**src/rtl/control_sequencer_pkg.sv**
```systemverilog
// ---------------------------------------------------------------------------
// control_sequencer_pkg
//   Shared definitions between the instruction-cycle sequencer and the
//   decoder downstream of it.
//   - IW           : default instruction width
//   - seq_state_t  : 2-bit sequencer state as seen by the decoder
//                    (FETCH=00, EXEC1=01, EXEC2=10, HALT=11; all legal)
// ---------------------------------------------------------------------------
package control_sequencer_pkg;

  localparam int IW = 16;

  typedef enum logic [1:0] {
    ST_FETCH = 2'b00,
    ST_EXEC1 = 2'b01,
    ST_EXEC2 = 2'b10,
    ST_HALT  = 2'b11
  } seq_state_t;

endpackage

```
**src/rtl/control_sequencer_edge_detect.sv**
```systemverilog
// ---------------------------------------------------------------------------
// edge_detect
//   Registered rising-edge detector. pulse is high for exactly one clock
//   cycle, the cycle after din is first sampled high.
//   Ports:
//     clk   : system clock
//     reset : asynchronous active-high reset (clears history and pulse)
//     din   : level input to watch
//     pulse : one-cycle registered rising-edge pulse
// ---------------------------------------------------------------------------
module edge_detect (
  input  logic clk,
  input  logic reset,
  input  logic din,
  output logic pulse
);

  logic prev;

  always_ff @(posedge clk or posedge reset) begin
    if (reset) begin
      prev  <= 1'b0;
      pulse <= 1'b0;
    end else begin
      prev  <= din;
      pulse <= din & ~prev;
    end
  end

endmodule

```
**src/rtl/control_sequencer.sv**
```systemverilog
// ---------------------------------------------------------------------------
// control_sequencer
//   Instruction-cycle sequencer plus instruction register (IR) feeding the
//   decoder. Walks FETCH -> EXEC1 [-> EXEC2] per instruction, parks in HALT
//   when there is nothing to run, and honours decoder stop requests.
//   Debug control: run (level), step (edge, one instruction per edge) and
//   resume (edge, clears the stop latch). Counts retired instructions.
//
//   Ports:
//     clk          : system clock, all state on rising edge
//     reset        : asynchronous active-high reset
//     instr_rdata  : instruction RAM read data, captured in FETCH
//     sm_extra     : decoder request for EXEC2 (looked at in EXEC1 only)
//     stop         : decoder halt request
//     run          : free-run enable (level)
//     step         : single-step request (rising edge)
//     resume       : clear stop latch (rising edge)
//     state        : sequencer state to decoder
//     instruction  : IR contents to decoder
//     halted       : state == HALT
//     stopped      : stop latch, set when halted by stop
//     instr_count  : retired-instruction count (wraps)
//
//   Handshake note: there is no valid/ready pair here. The decoder treats
//   state as a qualifier: instruction is meaningful in EXEC1/EXEC2 and is
//   held unchanged until the next FETCH edge.
// ---------------------------------------------------------------------------
module control_sequencer #(
  parameter int IW           = control_sequencer_pkg::IW,
  parameter int COUNT_W      = 16,
  parameter bit START_HALTED = 1'b1
) (
  input  logic               clk,
  input  logic               reset,
  input  logic [IW-1:0]      instr_rdata,
  input  logic               sm_extra,
  input  logic               stop,
  input  logic               run,
  input  logic               step,
  input  logic               resume,
  output logic [1:0]         state,
  output logic [IW-1:0]      instruction,
  output logic               halted,
  output logic               stopped,
  output logic [COUNT_W-1:0] instr_count
);

  import control_sequencer_pkg::*;

  localparam seq_state_t RESET_STATE = START_HALTED ? ST_HALT : ST_FETCH;

  seq_state_t state_q;
  seq_state_t state_d;
  logic       step_pulse;
  logic       resume_pulse;
  logic       step_credit;

  // Decode signals for the current cycle.
  logic step_set;   // a step edge that earns a credit this cycle
  logic go_hold;    // permission to leave HALT
  logic go_retire;  // permission to start the next instruction on retire
  logic retire;     // the current instruction completes at this edge
  logic stop_evt;   // decoder stop accepted this cycle

  edge_detect u_step_edge (
    .clk   (clk),
    .reset (reset),
    .din   (step),
    .pulse (step_pulse)
  );

  edge_detect u_resume_edge (
    .clk   (clk),
    .reset (reset),
    .din   (resume),
    .pulse (resume_pulse)
  );

  always_comb begin
    // Step edges are ignored while running (run already grants permission)
    // and discarded while stopped (no banking of credit across a stop).
    step_set  = step_pulse & ~stopped & ~run;
    go_hold   = ~stopped & (run | step_credit);
    // On a retiring edge the current credit is spent; only run or a fresh
    // step edge arriving in the very same cycle can continue without HALT.
    go_retire = ~stopped & (run | step_set);

    state_d  = state_q;
    retire   = 1'b0;
    stop_evt = 1'b0;

    case (state_q)
      ST_FETCH: begin
        if (stop) begin
          stop_evt = 1'b1;
          state_d  = ST_HALT;
        end else begin
          state_d  = ST_EXEC1;
        end
      end
      ST_EXEC1: begin
        if (stop) begin
          stop_evt = 1'b1;
          retire   = 1'b1;
          state_d  = ST_HALT;
        end else if (sm_extra) begin
          state_d  = ST_EXEC2;
        end else begin
          retire   = 1'b1;
          state_d  = go_retire ? ST_FETCH : ST_HALT;
        end
      end
      ST_EXEC2: begin
        retire = 1'b1;
        if (stop) begin
          stop_evt = 1'b1;
          state_d  = ST_HALT;
        end else begin
          state_d  = go_retire ? ST_FETCH : ST_HALT;
        end
      end
      ST_HALT: begin
        state_d = go_hold ? ST_FETCH : ST_HALT;
      end
      default: state_d = RESET_STATE;
    endcase
  end

  always_ff @(posedge clk or posedge reset) begin
    if (reset) begin
      state_q     <= RESET_STATE;
      instruction <= '0;
      stopped     <= 1'b0;
      step_credit <= 1'b0;
      instr_count <= '0;
    end else begin
      state_q <= state_d;

      // IR loads only on a FETCH that is not cancelled by stop, so it stays
      // stable through EXEC1/EXEC2 and is held across HALT.
      if (state_q == ST_FETCH && !stop) begin
        instruction <= instr_rdata;
      end

      // stop and resume cannot coincide in effect: stop is only accepted
      // outside HALT, and a latched stop keeps the sequencer in HALT.
      if (stop_evt) begin
        stopped <= 1'b1;
      end else if (resume_pulse) begin
        stopped <= 1'b0;
      end

      // A fresh step edge on a retiring edge re-arms the credit for the
      // next instruction instead of being lost to the consume.
      if (stop_evt) begin
        step_credit <= 1'b0;
      end else if (step_set) begin
        step_credit <= 1'b1;
      end else if (retire) begin
        step_credit <= 1'b0;
      end

      if (retire) begin
        instr_count <= instr_count + COUNT_W'(1);
      end
    end
  end

  assign state  = state_q;
  assign halted = (state_q == ST_HALT);

endmodule

```
**config.mk**
```make
export PLATFORM = asap7
export DESIGN_NAME = control_sequencer
export DESIGN_NICKNAME = d
export VERILOG_FILES = /design/src/rtl/control_sequencer_pkg.sv /design/src/rtl/control_sequencer_edge_detect.sv /design/src/rtl/control_sequencer.sv
export SDC_FILE = /design/constraint.sdc
export NUM_CORES = 1
export LEC_CHECK = 0
export CAP_MARGIN = 10
export CORE_MARGIN = 0.75
export CORE_UTILIZATION = 31
export CORNER = WC
export DETAILED_ROUTE_END_ITERATION = 8
export DONT_BUFFER_PORTS = 1
export SLEW_MARGIN = 15
export SYNTH_ARGS = -nofsm -noshare
export SYNTH_HDL_FRONTEND = slang
export SYNTH_SLANG_ARGS = --single-unit
```
**constraint.sdc**
```tcl
# times in ps, capacitances in fF
create_clock -name clk -period 390 [get_ports clk]
set_input_delay 58.5 -clock clk [delete_from_list [all_inputs] [get_ports clk]]
set_output_delay 58.5 -clock clk [all_outputs]
set_load 5 [all_outputs]
```
Word level (Yosys, flattened, before mapping)
Index checks and enable logic that the tools add are counted.

Logic and storage cells: 48. Register bits after elaboration: 40.

Bitwise operators: 12. Add/subtract/negate cells: 1. Reduce and logical (&&, ||, !) cells: 6. Equal/unequal tests: 3. Multiplexer cells: 17.

Operators by type and width (count): adder 16 x 1 -> 16 bit, second input constant (1); two-way mux 2 bit (6); two-way mux 1 bit (9); one-hot mux 2 bit (4 select lines) (1); AND 1 bit (6); equality test 2 bit, second input constant (2); inverter 1 bit (4); nonzero test 3 bit (1); OR reduction 3 bit (1); equality test 2 x 1 -> 1 bit, second input constant (1); zero test 2 bit (1); OR 1 bit (2); one-hot mux 1 bit (2 select lines) (1); nonzero test 2 bit (1); logical AND 1 bit (1); zero test 1 bit (1).

Longest topological paths before layout
Gate-level depths: netlist (run 1).

Depth after elaboration: 9. Mapped depth: 6.

Modules after synthesis
From an unflattened synthesis (run 1), not the netlist that was laid out.

Cells, all modules: 184. Area, all modules: 27.921 um^2.

By module, submodules not included: control_sequencer (times used 1, area each 25.850 um^2, cells each 172, seq. area each 13.647 um^2); edge_detect (times used 2, area each 1.035 um^2, cells each 6, seq. area each 0.758 um^2).

Least setup slack after synthesis (run 1)
OpenSTA, ideal clock, no wires.

Kind: register to register. Start: register state_q[0] (netlist: state[0]). End: register instr_count[3]. Setup time: 40.0 ps. Path slack: -13.5 ps. Arrival time: 363.5 ps. Cell stages (with the launch flop): 7. Data required time: 350.0 ps. Clock period less this slack: 403.5 ps. Cells stage by stage: DFFASRHQNx1 INVx3 OA211x2 OAI21x1 BUFx4f OR3x1 XNOR2x1.

Word-level cells in the longest chain between the ends: 2. Elaborated cells between the ends (all ways): 3. Classes of those cells: 2 x eq/ne; 1 x mux.

RTL lines: from (decl) (line control_sequencer.sv:52) `seq_state_t state_q;`; from (signal assigned) (line control_sequencer.sv:137) `state_q <= state_d;`; equality test 2 bit / equality test 2 x 1 -> 1 bit (equally long branches) (line control_sequencer.sv:92) `case (state_q)`; one-hot mux 1 bit (2 select lines) (*) (line control_sequencer.sv:92); to (signal assigned) (line control_sequencer.sv:164) `instr_count <= instr_count + COUNT_W'(1);`; to (decl) (line control_sequencer.sv:45) `output logic [COUNT_W-1:0] instr_count`.

Every way passes the cells marked *; elsewhere a longest branch is shown, timed or not. A chain may end at the register's enable or synchronous reset.

Worst setup path after layout (run 1)
Start: register instr_count[6]. End: register instr_count[14].

Word-level cells in the longest chain between the ends: 1.

RTL lines (line): adder 16 x 1 -> 16 bit (control_sequencer.sv:164).

No other way between the ends.

==> impl_metrics.toml, run 1 <==
[grt]
grt.busiest_layer = "M3"
grt_pass1_wl_um = 768
m4_usage_pct = 2.58
grtUsagem2_pct = 9.90
grt_pass1_vias = 1689
grt_max_degree = 33
use_m3_pct = 10.1
grt-ovfl-total = 0
grt.total_usage_pct = 4.98

[logic_synthesis]
ys_warn_count = 1
synthFlopType = "DFFASRHQNx1"
synth_cells = 178
ys_types = 24
ys_seq_elements = 40
synth_seq_area_share_pct = 55.3
syn_area_um2 = 27.4
synth.area.top_cells = "DFFASRHQNx1 55%, OA21x2 6.3%, INVx1 5.7%"
syn_avg_cell_area_um2 = 0.154
yosys.area.top_type = "DFFASRHQNx1"
ys_top_cells_by_count = "40 x DFFASRHQNx1, 36 x INVx1, 17 x NAND2x1, 17 x OA21x2, 11 x OR3x1"
synth_most_common_cell = "DFFASRHQNx1"
netlist.area_leader.share_pct = 55.3
async_reset_ff_share_pct = 100

[worst_setup_path]
path_buf_inv = 0
worstPathArrival_ps = 434
crit_family = "simple AND/OR/NAND/NOR gates"
cp.required_ps = 447
setup.worst_path.class = "flop to flop"
worst-path-max-fanout = 9
path_cells = "OR4x1 > OR3x1 > OR5x1 > XNOR2x1"
crit_path_start_kind = "flop"
slowest_stage = "DFFASRHQNx1"
critPathCaptureType = "flop"
cpPeakStageDelay_ps = 106

[clock_network]
root_buffer = "BUFx2"
cts_tree = "built"
numCtsBuffers = 5
clock_latency_ps = 80
clockBufferDepth = 2
postCtsSetupRepairBufs = 0
clk_pin_slew_ps = 60
htreeDepth = 2
clock-sinks = 40

[sta]
slew_violations = 0
max-slew-margin-rel_pct = 51.1
post-route-min-period_ps = 377
final-setup-viol-count = 0
fin_worst_skew_ps = 8.48
min_period_over_period_pct = 96.7
max_freq_mhz = 2650
worstMarginPinSlew_ps = 157
finalHoldViolCount = 0

[cells_and_area]
final_nets = 295
syn_to_final_growth_pct = 29.1
multiInputGateArea_um2 = 9.91
final_util_pct = 41.1
layout.cells.non_filler = 341
drive_gt1_share_pct = 36.6
seqCellArea_um2 = 15.2
diodes = 0
fillers = 427

[placed_design]
gp_congestion = 0.518
dp_hpwl_um = 346
dp_cells = 293
numPortBuffers = 0

[routing]
drtIter0Drc = 27
vias = 1812
firstDrtPassIters = 2
drtAntennaViolNets = 0
drc = 0
post_drt_wl_per_cell_um = 1.39
wirelength_um = 474
vias_per_cell = 5.31

[power_and_ir_drop]
p_per_area_nw_per_um2 = 11300
peakVddDrop_mv = 2.33
p_leak_nw = 314

[floorplan]
dieArea_um2 = 119
die_w_um = 10.9
initial_core_util_pct = 31.8
core_area_um2 = 86.3
std_cell_rows = 34
die_y_um = 10.9
io_pins = 59

[worst_hold_path]
hold_class = "primary input to async pin"

[job]
drv_cap = 0

[run_status]
status = "finished, final reports clean"
==> state kept, by name, summed over array words and instances, names as in the netlist <==
| name | count |
|---|---|
| step_credit | 1 |
| instruction | 16 |
| instr_count | 16 |
| u_step_edge.prev | 1 |
| stopped | 1 |
| u_resume_edge.prev | 1 |
| state | 2 |
| u_resume_edge.pulse | 1 |
| u_step_edge.pulse | 1 |
==> worst paths after layout <==
kind / from / endpoint / slack (ps) / depth (start not counted)
setup / recovery: instr_count[6] / instr_count[14] / 13 / 4
hold / removal: reset / stopped / 5 / 2
setup reg to reg: instr_count[6] / instr_count[14] / 13 / 4
hold reg to reg: u_step_edge.prev / u_step_edge.pulse / 92 / 1
max in group asynchronous: reset / instr_count[10] / 253 / 3
min in group clk: instr_rdata[3] / instruction[3] / 8 / 2
==> cell families after synthesis <==
| kind of cell | share of synthesized area [%] |
|---|---|
| buffers and inverters | 8.45 |
| AO/OA/AOI/OAI | 10.9 |
| flip-flops | 55.3 |
| AND/OR/NAND/NOR | 16.6 |
| other | 0.159 |
| XOR/XNOR | 8.66 |
==> cells in the final DEF (no fill, tap or decap) <==
cell type / count
BUFx2: 55
OAI21x1: 3
AND2x2: 5
INVx3: 2
NAND2x1: 17
BUFx6f: 2
INVx1: 35
TIEHIx1: 40
BUFx3: 3
OA211x2: 2
NOR2x1: 3
AO32x1: 1
OA21x2: 17
OR3x1: 11
OR5x1: 2
INVx2: 3
OR4x1: 8
AO221x1: 1
OR2x2: 4
AO21x1: 3
BUFx10: 1
XNOR2x1: 9
XNOR2x2: 5
DFFASRHQNx1: 40
OA33x2: 1
==> final cells by class <==
cell class | count | share of cell area, %
sequential | 40 | 42.8
clock inverter | 1 | 0.206
tap | 68 | 5.60
clock buffer | 7 | 1.81
multi-input combinational | 92 | 28.0
timing repair buffer | 54 | 11.6
inverter | 39 | 5.02
tie | 40 | 4.94
==> routing by layer <==
| layer | part of all wire (%) | wire length (µm) | up-vias |
|---|---|---|---|
| M5 | 4.4 | 21 | 0 |
| M1 | - | - | 690 |
| M7 | 0 | 0 | - |
| M2 | 38 | 180 | 996 |
| M3 | 49 | 231 | 94 |
| M4 | 8.4 | 40 | 32 |
| M6 | 0 | 0 | 0 |
==> report_power, final <==
| part | switching [mW] | leakage (nW) | total (mW) | internal, mW |
|---|---|---|---|---|
| sequential | 0.0217 | 96.4 | 0.152 | 0.130 |
| clock | 0.0300 | 11.0 | 0.0515 | 0.0215 |
| combinational | 0.119 | 206 | 0.198 | 0.0786 |
| total | 0.171 | 314 | 0.402 | 0.230 |
==> through the flow <==
stage               setup WS (ps)  setup TNS [ps]  hold slack, ps  total power [mW]  area (µm²)
finish                       13.0               0            4.80             0.402        35.4
global route              -0.0336         -0.0336           0.545             0.418        35.4
CTS                          3.79               0           0.409             0.403        34.4
detailed placement           15.1               0            39.7             0.347        31.8
global placement             22.2               0            39.7             0.346        31.8
floorplan                   -6.58           -39.2            39.6             0.322        29.2
==> repair_timing <==
action / 4_1_cts / 5_1_grt
hold endpoints to repair: 43 / 14
hold buffers: 26 / 14
gates resized for setup: 0 / 2
endpoints found under the setup margin: 0 / 1
Power figures use the tool's default switching activity.
==> inputs of run 2 (changes only) <==
--- a/config.mk
+++ b/config.mk
@@ -14,4 +14,6 @@
 export SLEW_MARGIN = 15
 export SYNTH_ARGS = -nofsm -noshare
 export SYNTH_HDL_FRONTEND = slang
+export SYNTH_HIERARCHICAL = 1
+export SYNTH_MINIMUM_KEEP_SIZE = 0
 export SYNTH_SLANG_ARGS = --single-unit
==> run 2 against run 1 <==
  * Cell count grew 1.5%
  * Non-clock buffer count rose by 1
  * Sequential power is essentially flat
  * Combinational power rose by 2%
  * Core utilization is 0.29 points higher
  * Clock skew increased by 0.35 ps
  * Sequential share of layout area down 0.54 points
  * Synthesized cell count grew 3.4%
  * Via count rose by 3.3%
==> impl_metrics.toml, run 2 <==
[logic_synthesis]
yosys.area.top_type = "DFFASRHQNx1"
ys_types = 25
netlist.area_leader.share_pct = 54.3
yosys.area_share.simple_pct = 16.7
syn_area_um2 = 27.9
synthFlopType = "DFFASRHQNx1"
synth.area.top_cells = "DFFASRHQNx1 54%, OA21x2 6.6%, INVx1 6.4%"
synth_seq_area_share_pct = 54.3
synth_xor_area_share_pct = 8.51
synth_most_common_cell = "INVx1"
syn_avg_cell_area_um2 = 0.152
synth_cells = 184
ys_seq_elements = 40
ys_top_cells_by_count = "41 x INVx1, 40 x DFFASRHQNx1, 18 x OA21x2, 16 x NAND2x1, 11 x OR3x1"
synth_compound_area_share_pct = 10.9
synth_comb_area_leader = "simple AND/OR/NAND/NOR gates"
async_reset_ff_share_pct = 100
ys_warn_count = 34
synth_fa_ha_area_share_pct = 0

[power_and_ir_drop]
switching_share_pct = 42.6
seqPwrFrac_pct = 37.7
p_leak_nw = 321
peakVddDrop_mv = 2.88
switching_power_mw = 0.172
total_power_mw = 0.404
p_int_mw = 0.231
pwr-share-clk_pct = 12.2
combPwrFrac_pct = 50.1
p_per_area_nw_per_um2 = 11300

[routing]
wl_m4_um = 58
vias = 1872
wirelength_um = 507
m2_length_um = 184
drtAntennaViolNets = 0
drc = 0
m3_length_um = 238
post_drt_wl_per_cell_um = 1.47
vias_per_cell = 5.41
firstDrtPassIters = 2
drtIter0Drc = 29

[worst_setup_path]
cp.required_ps = 435
crit_path_start_kind = "flop"
setup.worst_path.class = "flop to flop"
worst-path-max-fanout = 9
worstPathArrival_ps = 420
critPathCaptureType = "flop"
rr_worst_depth = 4

[clock_network]
clock-sinks = 40
clk_pin_slew_ps = 52
clock_latency_ps = 79
root_buffer = "BUFx2"
cts_tree = "built"
numCtsBuffers = 5
clockBufferDepth = 2
htreeDepth = 2

[cells_and_area]
layout_common_cells = "59 x BUFx2, 40 x INVx1, 40 x DFFASRHQNx1, 40 x TIEHIx1, 18 x OA21x2"
final_common_cell = "BUFx2"
fin_area_um2 = 35.9
final_nets = 300
diodes = 0
drive_gt1_share_pct = 38.8
syn_to_final_growth_pct = 28.5

[sta]
fin_worst_skew_ps = 8.83
worstMarginPinSlew_ps = 170
slew_violations = 0
post-route-min-period_ps = 375
max_freq_mhz = 2670
rsz0062_at_grt = "no"
final-setup-viol-count = 0
finalHoldViolCount = 0
min_period_over_period_pct = 96.1
max-slew-margin-rel_pct = 47.0

[placed_design]
gp_congestion = 0.491
place_area_um2 = 32.1
numPortBuffers = 0
dp_hpwl_um = 367

[run_status]
status = "finished, final reports clean"

[worst_hold_path]
worst_hold_path.num_cells = 2
hold_class = "primary input to flop"

[floorplan]
std_cell_rows = 34
die_w_um = 11.0
dieArea_um2 = 121
initial_core_util_pct = 32.2
die_y_um = 11.0
io_pins = 59
core_area_um2 = 86.8

[grt]
grt-ovfl-total = 0
grt.total_usage_pct = 5.09
grt_pass1_vias = 1702
grt_max_degree = 33
grt_pass1_wl_um = 800

[job]
drv_cap = 0
-- run 2: routing by layer --
layer	vias to the layer above	GRT usage [%]	share of wire, %
M7	-	0	0
M6	0	0	0
M5	0	1.93	4.7
M4	24	2.98	11
M3	123	9.79	47
M2	1023	10.4	36
M1	702	-	-
-- run 2: cells by family (layout without fill, tap and decap cells) --
| kind of cell | count (synthesis) | after routing |
|---|---|---|
| buffers and inverters | 50 | 107 |
| DFF | 40 | 40 |
| other | 3 | 40 |
| xor gates and xnor gates | 14 | 14 |
| and+or+nand+nor | 49 | 49 |
| AOI/OAI and AO/OA | 28 | 28 |
-- run 2: worst paths after layout --
| path | endpoint | slack [ps] | from |
|---|---|---|---|
| setup / recovery | instr_count[14] | 15 | instr_count[6] |
| hold reg to reg | stopped | 87 | stopped |
| max in group asynchronous | instr_count[14] | 182 | reset |
| hold / removal | instruction[11] | 8 | instr_rdata[11] |
| setup reg to reg | instr_count[14] | 15 | instr_count[6] |
| min in group asynchronous | u_step_edge/prev | 34 | reset |
-- run 2: power groups by stage --
stage | sequential (mW) | clock (mW) | combinational, mW
6_report | 0.152 | 0.0493 | 0.202
5_1_grt | 0.155 | 0.0533 | 0.212
4_1_cts | 0.153 | 0.0508 | 0.195
3_5_place_dp | 0.156 | 0 | 0.190
3_3_place_gp | 0.154 | 0 | 0.189
2_1_floorplan | 0.156 | 0 | 0.163
-- run 2: timing repair --
action	CTS	global route
gates cloned	0	1
setup endpoints to repair	1	4
resized for setup	1	2
setup buffers	0	4
endpoints found under the hold margin	47	11
hold buffers	26	10
pin swaps	0	4
-- run 2: per-stage QoR --
stage	worst slack [ps]	utilization, %	setup TNS, ps	instances	hold WS [ps]
after floorplan	-9.13	-	-46.5	221	39.3
after global placement	19.1	37.0	0	297	39.7
after detailed placement	15.8	37.0	0	297	39.7
after CTS	2.66	40.0	0	331	1.25
after global routing	1.03	41.4	0	346	0.0845
final	15.3	41.4	0	346	7.60
-- run 2: area by class of cell --
cell class | count | area, µm²
Fill cell | 446 | 50.9
Sequential cell | 40 | 15.2
Multi-Input combinational cell | 91 | 10.1
Timing Repair Buffer | 55 | 4.17
Inverter | 44 | 2.00
Tap cell | 68 | 1.98
Tie cell | 40 | 1.75
Clock buffer | 8 | 0.685
-- run 2: worst max-delay path, cell delays in order (launching register included) --
cell         delay [ps]
DFFASRHQNx1         105
OR4x1                62
OR3x2                73
OR5x1                82
XNOR2x1              21
==> inputs of run 3 (changes only) <==
--- a/config.mk
+++ b/config.mk
@@ -6,11 +6,13 @@
 export NUM_CORES = 1
 export LEC_CHECK = 0
 export CAP_MARGIN = 10
-export CORE_MARGIN = 0.75
+export CELL_PAD_IN_SITES_DETAIL_PLACEMENT = 0
+export CELL_PAD_IN_SITES_GLOBAL_PLACEMENT = 1
 export CORE_UTILIZATION = 31
 export CORNER = WC
 export DETAILED_ROUTE_END_ITERATION = 8
 export DONT_BUFFER_PORTS = 1
+export PLACE_DENSITY_LB_ADDON = 0.1
 export SLEW_MARGIN = 15
 export SYNTH_ARGS = -nofsm -noshare
 export SYNTH_HDL_FRONTEND = slang
==> run 3 against run 2 <==
  * Die area increased by 9.3%
  * Cell area rose by 0.61%
  * Combinational power about the same
  * Core utilization is 0.25 points higher
  * Wire length increased by 8.3%
  * Power grew 0.61%
  * First-iteration DRC count shrank 3.4%
  * Critical endpoint unchanged
  * Largest power group unchanged
==> impl_metrics.toml, run 3 (same netlist as run 2, synthesis figures left out) <==
[placed_design]
place_area_um2 = 32.2
dp_hpwl_um = 397
gp_congestion = 0.494
numPortBuffers = 0

[clock_network]
clockBufferDepth = 2
clock-sinks = 40
htreeDepth = 2
root_buffer = "BUFx2"
postCtsSetupRepairBufs = 0
clock_latency_ps = 80
numCtsBuffers = 5
clk_pin_slew_ps = 55
cts_tree = "built"

[power_and_ir_drop]
combPwrFrac_pct = 50.1
peakVddDrop_mv = 2.52
p_per_area_nw_per_um2 = 11300
seqPwrFrac_pct = 37.2
pwr-share-clk_pct = 12.7
p_leak_nw = 322
switching_power_mw = 0.176
switching_share_pct = 43.3
p_int_mw = 0.230
total_power_mw = 0.406

[cells_and_area]
fin_area_um2 = 36.1
final_nets = 302
diodes = 0
final_common_cell = "BUFx2"
drive_gt1_share_pct = 38.9
final_util_pct = 41.6
layout_common_cells = "59 x BUFx2, 40 x INVx1, 40 x DFFASRHQNx1, 40 x TIEHIx1, 18 x OA21x2"
syn_to_final_growth_pct = 29.3

[grt]
grt_pass1_wl_um = 911
grt.total_usage_pct = 5.29
grt_max_degree = 33
grt_pass1_vias = 1869
grt-ovfl-total = 0

[floorplan]
die_w_um = 11.5
io_pins = 59
die_y_um = 11.5
core_area_um2 = 86.8
initial_core_util_pct = 32.2
dieArea_um2 = 132
std_cell_rows = 34

[worst_setup_path]
critPathCaptureType = "flop"
crit_path_start_kind = "flop"
worst-path-max-fanout = 9
setup.worst_path.class = "flop to flop"
cp.required_ps = 436
worstPathArrival_ps = 423

[job]
drv_cap = 0

[sta]
worstMarginPinSlew_ps = 199
fin_worst_skew_ps = 9.97
max_freq_mhz = 2660
finalHoldViolCount = 0
final-setup-viol-count = 0
max-slew-margin-rel_pct = 37.9
slew_violations = 0
post-route-min-period_ps = 376
min_period_over_period_pct = 96.5
rsz0062_at_grt = "no"

[routing]
vias_per_cell = 5.47
firstDrtPassIters = 2
wirelength_um = 549
drtAntennaViolNets = 0
drc = 0
vias = 1904
drtIter0Drc = 28
post_drt_wl_per_cell_um = 1.58

[worst_hold_path]
hold_class = "primary input to flop"

[run_status]
status = "finished, final reports clean"
## run 3: layout make-up
| class | instances | area, µm² |
|---|---|---|
| multi-input cells | 92 | 10.3 |
| tie cells | 40 | 1.75 |
| inverters | 44 | 2.00 |
| clock buffers | 7 | 0.642 |
| clock inverters | 1 | 0.0729 |
| fillers | 466 | 50.7 |
| well taps | 68 | 1.98 |
| repair buffers | 56 | 4.18 |
| flip-flops and latches | 40 | 15.2 |
## run 3: per-stage QoR
stage	TNS, ps	worst slack (ps)	hold slack, ps	instances
floorplan	-46.5	-9.13	39.3	221
global placement	-0.731	-0.731	39.7	299
detailed placement	-10.1	-5.21	39.8	299
CTS	0	1.30	2.31	345
global route	0	2.01	0.387	348
finish	0	13.8	6.98	348
## run 3: path summary, 6_finish.rpt
kind	slack, ps	startpoint	end	cells past startpoint
worst min register to register	86	stopped	stopped	1
worst max register to register	14	instr_count[5]	instr_count[14]	4
max in group asynchronous	199	reset	instr_count[4]	4
min in group asynchronous	24	reset	u_resume_edge/pulse	4
worst max-delay path	14	instr_count[5]	instr_count[14]	4
worst min-delay path	7	instr_rdata[5]	instruction[5]	2
## run 3: repair_timing
| item | in CTS | in global routing |
|---|---|---|
| pin swaps | 1 | 4 |
| resized for setup | 1 | 4 |
| setup endpoints to repair | 11 | 5 |
| cloned | 1 | 0 |
| endpoints found under the hold margin | 52 | 3 |
| hold buffers | 37 | 3 |
## run 3: power by group through the flow
stage	Combinational [mW]	Clock, mW	Sequential (mW)
after floorplan	0.163	0	0.156
after global placement	0.191	0	0.153
after detailed placement	0.192	0	0.154
after CTS	0.202	0.0539	0.151
after global routing	0.214	0.0563	0.154
final	0.204	0.0515	0.151
## run 3: per-layer routing
metal	track usage, %	wire length [µm]	share of wire [%]	vias to the layer above
M7	0	0	0	-
M6	0	0	0	0
M5	2.18	32	5.8	0
M4	2.49	53	9.7	30
M3	10.2	252	46	107
M2	11.3	210	38	1058
M1	-	-	-	709
## run 3: worst max-delay path, cell delays in order (launching register included)
cell,delay [ps]
DFFASRHQNx1,106
OR4x1,62
OR3x2,72
OR5x1,82
XNOR2x1,21
